`config.mk`:
```
export PLATFORM = asap7
export DESIGN_NAME = piso
export DESIGN_NICKNAME = d
export VERILOG_FILES = /design/src/rtl/piso.sv
export SDC_FILE = /design/constraint.sdc
export NUM_CORES = 1
export LEC_CHECK = 0
export BUFFER_PORTS_ARGS = -buffer_cell BUFx2_ASAP7_75t_R
export CORE_AREA = 1 1 5.1 5.3
export CORNER = WC
export DETAILED_ROUTE_END_ITERATION = 6
export DIE_AREA = 0 0 6.1 6.3
export SYNTH_ARGS = -nofsm -noshare
export SYNTH_HDL_FRONTEND = slang
export SYNTH_SLANG_ARGS = --single-unit
```
`constraint.sdc`:
```
# times in ps, capacitances in fF
create_clock -name clk -period 330 [get_ports clk]
set_input_delay 16.5 -clock clk [delete_from_list [all_inputs] [get_ports clk]]
set_output_delay 16.5 -clock clk [all_outputs]
set_load 1 [all_outputs]
```
`src/rtl/piso.sv`:
```
// Parameterised parallel-in, serial-out shift register.
// A load captures an n-bit word; it then leaves one bit per clock on serial_out.
module piso #(
    parameter int   n         = 4,
    parameter bit   MSB_FIRST = 1'b1,
    parameter logic FILL      = 1'b0
) (
    input  logic         clk,
    input  logic         rst,
    input  logic         load,
    input  logic [n-1:0] parallel_in,
    output logic         serial_out,
    output logic         busy,
    output logic         last_bit
);

    localparam int CW = $clog2(n + 1);

    logic [n-1:0]  shift_reg;
    logic [n-1:0]  shift_next;
    logic [CW-1:0] count;

    // A one-bit register has no bits to keep, so it simply takes the fill value.
    generate
        if (n == 1) begin : g_single
            assign shift_next = FILL;
        end else if (MSB_FIRST) begin : g_msb
            assign shift_next = {shift_reg[n-2:0], FILL};
        end else begin : g_lsb
            assign shift_next = {FILL, shift_reg[n-1:1]};
        end
    endgenerate

    // Data and remaining-bit counter; priority is reset, then load, then shift.
    always_ff @(posedge clk) begin
        if (rst) begin
            shift_reg <= '0;
            count     <= '0;
        end else if (load) begin
            shift_reg <= parallel_in;
            count     <= CW'(n);
        end else begin
            shift_reg <= shift_next;
            if (count != '0) begin
                count <= count - CW'(1);
            end else begin
                count <= count;
            end
        end
    end

    // All outputs decode registered state only.
    assign serial_out = MSB_FIRST ? shift_reg[n-1] : shift_reg[0];
    assign busy       = (count != '0);
    assign last_bit   = (count == CW'(1));

endmodule

```
==> metrics.txt, run 1 <==
# TYPE chip_impl_metric gauge
chip_impl_info{name="outcome",value="finished, final reports clean"} 1
chip_impl_metric{name="tritoncts_num_sinks",unit=""} 7
chip_impl_info{name="timing.rr.end",value="count[1]"} 1
chip_impl_metric{name="ir_drop",unit="V"} 0.00210
chip_impl_metric{name="synth.cell_area",unit="µm²"} 4.48
chip_impl_metric{name="floorplan.initialDensity",unit="%"} 27.3
chip_impl_info{name="critical_path.slowest_cell",value="DFFHQNx1"} 1
chip_impl_metric{name="grt.total_usage",unit="%"} 2.44
chip_impl_metric{name="globalplace.congestion",unit=""} 0.467
chip_impl_metric{name="synthesis.area_per_instance",unit="µm²"} 0.132
chip_impl_metric{name="total_leakage_power",unit="nW"} 62.4
chip_impl_metric{name="drt_drc_violations_left",unit=""} 0
chip_impl_metric{name="first_pass_iters",unit=""} 2
chip_impl_metric{name="cellPowerDensity",unit="mW/mm²"} 7210
chip_impl_metric{name="largest_reg_flops",unit=""} 4
chip_impl_metric{name="sequential_area_share_after_synthesis",unit="%"} 45.6
chip_impl_metric{name="dpl.hpwl",unit="µm"} 47.5
chip_impl_metric{name="drt_iter0_drc",unit=""} 14
chip_impl_metric{name="cap_violations",unit=""} 0
chip_impl_info{name="hold_class",value="in -> reg"} 1
chip_impl_info{name="crit_path_cell_trace",value="AND3x1 -> INVx1 -> BUFx2"} 1
chip_impl_metric{name="numCtsBuffers",unit=""} 3
chip_impl_metric{name="vias",unit=""} 296
chip_impl_info{name="r2r-start",value="count[2]"} 1
chip_impl_metric{name="detail_route.vias_per_cell",unit=""} 3.84
chip_impl_metric{name="grt_pass1_wl",unit="µm"} 109
chip_impl_metric{name="chipWidth",unit="µm"} 6.10
chip_impl_metric{name="antenna_cells",unit=""} 0
chip_impl_metric{name="combPwrFrac",unit="%"} 12.6
chip_impl_metric{name="crit_path_max_incr_delay",unit="ps"} 104
chip_impl_metric{name="pin_count",unit=""} 10
chip_impl_metric{name="synth.net_count",unit=""} 41
chip_impl_metric{name="maximum_root_to_sink_buffer_count",unit=""} 2
chip_impl_metric{name="power.clock.fraction",unit="%"} 38.0
chip_impl_info{name="cell_type_with_the_largest_total_area_after_synthesis",value="DFFHQNx1"} 1
chip_impl_metric{name="grt_remaining_overflow",unit=""} 0
chip_impl_metric{name="clk_transition_reported_paths",unit="ps"} 23
chip_impl_metric{name="final-max-slew-violation-count",unit=""} 0
chip_impl_metric{name="timing.hold.worst_path_depth",unit=""} 3
chip_impl_info{name="cp-end-kind",value="output port"} 1
chip_impl_metric{name="grt_start_max_net_pins",unit=""} 8
chip_impl_metric{name="core_area",unit="µm²"} 16.4
chip_impl_metric{name="sw_frac_of_total",unit="%"} 23.0
chip_impl_metric{name="synth.distinct_cells",unit=""} 12
chip_impl_info{name="hold_start",value="load"} 1
chip_impl_info{name="criticalPathCategory",value="reg -> out"} 1
chip_impl_metric{name="drt-wirelength-per-cell",unit="µm"} 0.779
chip_impl_metric{name="fmax",unit="MHz"} 3780
chip_impl_metric{name="critPathRequiredTime",unit="ps"} 314
chip_impl_metric{name="finalSetupViolations",unit=""} 0
chip_impl_info{name="root_buffer",value="BUFx2"} 1
chip_impl_metric{name="reg2reg_slack",unit="ps"} 124
chip_impl_metric{name="p_switching",unit="mW"} 0.0101
chip_impl_info{name="cts_tree",value="done"} 1
chip_impl_metric{name="synth.ff_latch_count",unit=""} 7
chip_impl_metric{name="final_min_period_over_clock_period",unit="%"} 80.2
chip_impl_metric{name="worst_skew_pair.late_latency",unit="ps"} 54
chip_impl_metric{name="detail_route.wirelength",unit="µm"} 60
chip_impl_metric{name="syn-instance-count",unit=""} 34
chip_impl_metric{name="seq_power_share",unit="%"} 49.3
chip_impl_metric{name="reg2reg_depth",unit=""} 3
chip_impl_metric{name="post_route_cells_drive_above_1_share",unit="%"} 48.9
chip_impl_metric{name="vias_in_the_first_global_route",unit=""} 295
chip_impl_metric{name="crit_path_buffers_inverters",unit=""} 2
chip_impl_metric{name="power.internal",unit="mW"} 0.0336
chip_impl_metric{name="synth.yosys.warnings",unit=""} 1
chip_impl_metric{name="worst_slew_margin_rel",unit="%"} 75.7
chip_impl_metric{name="report.power.total",unit="mW"} 0.0437
chip_impl_metric{name="remaining_antenna_violation_count_after_routing",unit=""} 0
chip_impl_metric{name="flow.area_growth_from_synthesis",unit="%"} 35.5
chip_impl_metric{name="cp.arrival",unit="ps"} 248
chip_impl_metric{name="post-synth-top-area-fraction",unit="%"} 45.6
chip_impl_metric{name="timing.setup.tns",unit="ps"} 0
chip_impl_metric{name="post-route-min-period",unit="ps"} 264
chip_impl_metric{name="ctsHtreeMaxLevel",unit=""} 1
chip_impl_info{name="synthTopCellsByArea",value="DFFHQNx1 (46%), OA211x2 (10%), BUFx6f (9.8%)"} 1
chip_impl_info{name="path_delay_family",value="flip-flops"} 1
chip_impl_metric{name="nFillCells",unit=""} 100
chip_impl_metric{name="port_buffers",unit=""} 9
chip_impl_metric{name="finClkSkew",unit="ps"} 3.07
chip_impl_info{name="rsz0062_at_grt",value="false"} 1
chip_impl_metric{name="cp_max_fo",unit=""} 6
chip_impl_info{name="whs_endpoint",value="count[2]"} 1
chip_impl_metric{name="floorplan.die_area",unit="µm²"} 38.4
chip_impl_metric{name="finalCoreUtilization",unit="%"} 37.0
chip_impl_metric{name="worst_max_slew_pin_slew",unit="ps"} 77.7
chip_impl_info{name="cp-start-kind",value="flip-flop"} 1
chip_impl_metric{name="cts-resized-gates",unit=""} 0
chip_impl_metric{name="placementRows",unit=""} 15
chip_impl_metric{name="fp.dieH",unit="µm"} 6.30
chip_impl_metric{name="final_net_count",unit=""} 55
chip_impl_metric{name="final-hold-violation-count",unit=""} 0
==> cell usage after synthesis <==
| master | count |
|---|---|
| AND3x1 | 4 |
| AO21x1 | 1 |
| AOI21x1 | 1 |
| BUFx3 | 1 |
| BUFx6f | 3 |
| DFFHQNx1 | 7 |
| INVx1 | 6 |
| INVx4 | 1 |
| NAND2x1 | 3 |
| NOR2x1 | 2 |
| OA211x2 | 4 |
| OA21x2 | 1 |
==> worst register-to-register path, stage delays in order, from the launching register on <==
cell and delay, ps:
DFFHQNx1 93, INVx1 25, AND3x1 38, OA21x2 32
==> how the worst max path moves through the flow <==
stage,from,to,slack (ps),cells after the start
global route,count[1],busy,56,3
finish,count[1],busy,66,3
floorplan,count[1],count[0],126,3
detailed placement,count[2],count[1],123,3
CTS,count[0],last_bit,65,3
global placement,count[2],count[1],125,3
==> power groups by stage <==
stage	combinational (mW)	clock, mW	sequential (mW)
finish	0.00552	0.0166	0.0216
global route	0.00587	0.0177	0.0216
CTS	0.00543	0.0167	0.0216
detailed placement	0.00500	0	0.0222
global placement	0.00498	0	0.0221
floorplan	0.00451	0	0.0221
==> layout make-up <==
class / instances / area, µm² / share of cell area, %
well taps: 30 / 0.875 / 14.4
inverters: 7 / 0.350 / 5.77
repair buffers: 13 / 0.948 / 15.6
multi-input cells: 16 / 1.56 / 25.7
flip-flops and latches: 7 / 2.04 / 33.7
clock buffers: 4 / 0.292 / 4.81
==> logic make-up (layout without fill, tap and decap cells) <==
kind of cell / after synthesis / in the layout / synth area share (%)
and+or+nand+nor: 9 / 9 / 17.6
AOI/OAI and AO/OA: 7 / 7 / 17.3
buffers and inverters: 11 / 24 / 19.5
DFF: 7 / 7 / 45.6
==> layout by cell type (no fill, tap or decap), drive strengths merged <==
| cell type | count |
|---|---|
| OA211 | 4 |
| AND3 | 4 |
| AO21 | 1 |
| DFFHQN | 7 |
| OA21 | 1 |
| NOR2 | 2 |
| AOI21 | 1 |
| BUF | 17 |
| NAND2 | 3 |
| INV | 7 |
==> layer usage <==
metal	vias up	track usage, %	routed length [µm]
M7	-	0	0
M6	0	0	0
M5	0	0.871	1
M4	4	3.78	10
M3	17	3.42	23
M2	144	4.51	24
M1	131	-	-
==> stage by stage <==
step / hold WS, ps / cells / setup slack, ps / cell area, µm²
2_1_floorplan: 7.82 / 34 / 126 / 4.48
3_3_place_gp: 39.5 / 69 / 125 / 5.48
3_5_place_dp: 40.2 / 69 / 123 / 5.48
4_1_cts: 1.41 / 76 / 65.1 / 5.99
5_1_grt: 4.50 / 77 / 55.9 / 6.07
6_report: 4.08 / 77 / 65.5 / 6.07
==> repair_timing <==
item	in CTS	in global routing
hold buffers	3	1
setup buffers	0	0
hold endpoints to repair	2	1
(Power assumes the default switching activity.)
==> run 2: changes to the inputs <==
==> constraint.sdc (replaced) <==
# times in ps, capacitances in fF
create_clock -name clk -period 250 [get_ports clk]
set_input_delay 12.5 -clock clk [delete_from_list [all_inputs] [get_ports clk]]
set_output_delay 12.5 -clock clk [all_outputs]
set_load 1 [all_outputs]
==> run 2 against run 1 <==
  * Sequential power is 31% higher
  * Via count is 1.7% higher
  * Non-clock buffer count is 2 higher
  * Worst hold slack worse by 4.1 ps
  * Worst setup slack worse by 59 ps
  * First-iteration DRC count is 43% higher
  * Critical endpoint is now last_bit
==> metrics.txt, run 2 (same netlist as run 1, synthesis figures left out) <==
# TYPE chip_impl_metric gauge
chip_impl_metric{name="groute.layer.m4.usage",unit="%"} 3.56
chip_impl_metric{name="placementRows",unit=""} 15
chip_impl_metric{name="finalCoreUtilization",unit="%"} 38.0
chip_impl_metric{name="first_pass_iters",unit=""} 3
chip_impl_metric{name="dpl.hpwl",unit="µm"} 47.5
chip_impl_metric{name="crit_path_max_incr_delay",unit="ps"} 92
chip_impl_metric{name="critPathRequiredTime",unit="ps"} 238
chip_impl_info{name="cp-end-kind",value="output port"} 1
chip_impl_metric{name="worst_max_slew_pin_slew",unit="ps"} 53.6
chip_impl_info{name="grt-busiest-layer",value="M2"} 1
chip_impl_metric{name="floorplan.initialDensity",unit="%"} 27.3
chip_impl_metric{name="detail_route.wirelength",unit="µm"} 61
chip_impl_metric{name="globalplace.congestion",unit=""} 0.467
chip_impl_info{name="crit_path_cell_trace",value="INVx1 -> AND3x1 -> BUFx3"} 1
chip_impl_metric{name="clk_transition_reported_paths",unit="ps"} 23
chip_impl_metric{name="ctsHtreeMaxLevel",unit=""} 1
chip_impl_metric{name="grt.total_usage",unit="%"} 2.56
chip_impl_metric{name="globalRoutem3Util",unit="%"} 3.82
chip_impl_metric{name="antenna_cells",unit=""} 0
chip_impl_info{name="critPathLaunch",value="count[0]"} 1
chip_impl_metric{name="vias_in_the_first_global_route",unit=""} 309
chip_impl_metric{name="tritoncts_num_sinks",unit=""} 7
chip_impl_metric{name="drt_drc_violations_left",unit=""} 0
chip_impl_info{name="criticalPathCategory",value="reg -> out"} 1
chip_impl_metric{name="total_leakage_power",unit="nW"} 66.7
chip_impl_metric{name="floorplan.die_area",unit="µm²"} 38.4
chip_impl_info{name="hold_class",value="in -> reg"} 1
chip_impl_metric{name="port_buffers",unit=""} 9
chip_impl_info{name="cts_tree",value="done"} 1
chip_impl_metric{name="detail_route.vias_per_cell",unit=""} 3.81
chip_impl_metric{name="drt_iter0_drc",unit=""} 20
chip_impl_metric{name="ir_drop",unit="V"} 0.00281
chip_impl_metric{name="final_net_count",unit=""} 57
chip_impl_metric{name="post_dp_cell_area",unit="µm²"} 5.48
chip_impl_metric{name="grt_start_max_net_pins",unit=""} 8
chip_impl_info{name="hold_start",value="load"} 1
chip_impl_metric{name="cellPowerDensity",unit="mW/mm²"} 9280
chip_impl_metric{name="grt_remaining_overflow",unit=""} 0
chip_impl_metric{name="core_area",unit="µm²"} 16.4
chip_impl_metric{name="worst_skew_pair.late_latency",unit="ps"} 54
chip_impl_info{name="outcome",value="finished, final reports clean"} 1
chip_impl_info{name="critical_path.slowest_cell",value="DFFHQNx1"} 1
chip_impl_info{name="layout.cells.most_common",value="BUFx2"} 1
chip_impl_metric{name="drt-wirelength-per-cell",unit="µm"} 0.772
chip_impl_metric{name="remaining_antenna_violation_count_after_routing",unit=""} 0
chip_impl_metric{name="final_min_period_over_clock_period",unit="%"} 97.5
chip_impl_metric{name="grt_pass1_wl",unit="µm"} 114
chip_impl_info{name="cp-start-kind",value="flip-flop"} 1
chip_impl_metric{name="finClkSkew",unit="ps"} 3.08
chip_impl_metric{name="chipWidth",unit="µm"} 6.10
chip_impl_info{name="r2r-start",value="count[0]"} 1
chip_impl_metric{name="post-route-min-period",unit="ps"} 244
chip_impl_metric{name="fp.dieH",unit="µm"} 6.30
chip_impl_metric{name="report.power.total",unit="mW"} 0.0579
chip_impl_metric{name="worst_slew_margin_rel",unit="%"} 83.2
chip_impl_info{name="root_buffer",value="BUFx2"} 1
chip_impl_metric{name="cp_max_fo",unit=""} 4
chip_impl_metric{name="post_route_cells_drive_above_1_share",unit="%"} 51.0
chip_impl_metric{name="flow.area_growth_from_synthesis",unit="%"} 39.4
chip_impl_metric{name="vias",unit=""} 301
chip_impl_metric{name="final-max-slew-violation-count",unit=""} 0
chip_impl_metric{name="pin_count",unit=""} 10
chip_impl_metric{name="gr-usage-m2",unit="%"} 4.82
chip_impl_metric{name="final-hold-violation-count",unit=""} 0
chip_impl_metric{name="numCtsBuffers",unit=""} 3
chip_impl_info{name="layout_common_cells",value="BUFx2 (17), DFFHQNx1 (7), INVx1 (6)"} 1
chip_impl_metric{name="cp.arrival",unit="ps"} 231
chip_impl_metric{name="maximum_root_to_sink_buffer_count",unit=""} 2
chip_impl_metric{name="cap_violations",unit=""} 0
chip_impl_metric{name="finalSetupViolations",unit=""} 0
chip_impl_info{name="rsz0062_at_grt",value="true"} 1
chip_impl_metric{name="stdcell_area",unit="µm²"} 6.24
chip_impl_metric{name="fmax",unit="MHz"} 4100
chip_impl_metric{name="largest_reg_flops",unit=""} 4
## run 2: final timing paths
check / slack (ps) / endpoint / depth (start not counted)
min reg2reg: 108 / count[2] / 2
max reg2reg: 33 / count[1] / 3
max: 6 / last_bit / 3
min: 0.02 / count[2] / 3
## run 2: metal layers
layer | up-vias | routed length (µm)
M4 | 4 | 10
M3 | 20 | 25
M1 | 135 | -
M5 | 0 | 1
M7 | - | 0
M6 | 0 | 0
M2 | 142 | 24
## run 2: timing repair
action / in CTS / in global routing
setup buffers: 2 / 0
gates resized for setup: 0 / 2
hold buffers: 4 / 0
hold endpoints to repair: 2 / 0
setup endpoints to repair: 2 / 2
## run 2: critical path, delay by kind of cell, from the launching register on
family | cells | cell delay [ps]
AND/OR/NAND/NOR | 1 | 38
flip-flops | 1 | 92
buffers and inverters | 2 | 47
## run 2: area by class of cell
| type | instances | area (µm²) |
|---|---|---|
| fill | 95 | 10.2 |
| tap | 30 | 0.875 |
| sequential | 7 | 2.04 |
| clock buffer | 4 | 0.292 |
| multi-input combinational | 16 | 1.56 |
| timing repair buffer | 15 | 1.12 |
| inverter | 7 | 0.350 |
## run 2: power breakdown
| group | switching [mW] | total [mW] | internal (mW) |
|---|---|---|---|
| Sequential | 0.000760 | 0.0283 | 0.0275 |
| Combinational | 0.00313 | 0.00785 | 0.00468 |
| Clock | 0.00923 | 0.0217 | 0.0125 |
## run 2: through the flow
step	worst slack, ps	hold WS [ps]	TNS [ps]	std cells
after global placement	44.7	35.6	0	69
after floorplan	45.7	3.82	0	34
final	6.16	0.0166	0	79
after global routing	-3.14	0.226	-3.66	79
after CTS	2.55	0.181	0	79
after detailed placement	42.5	36.2	0	69
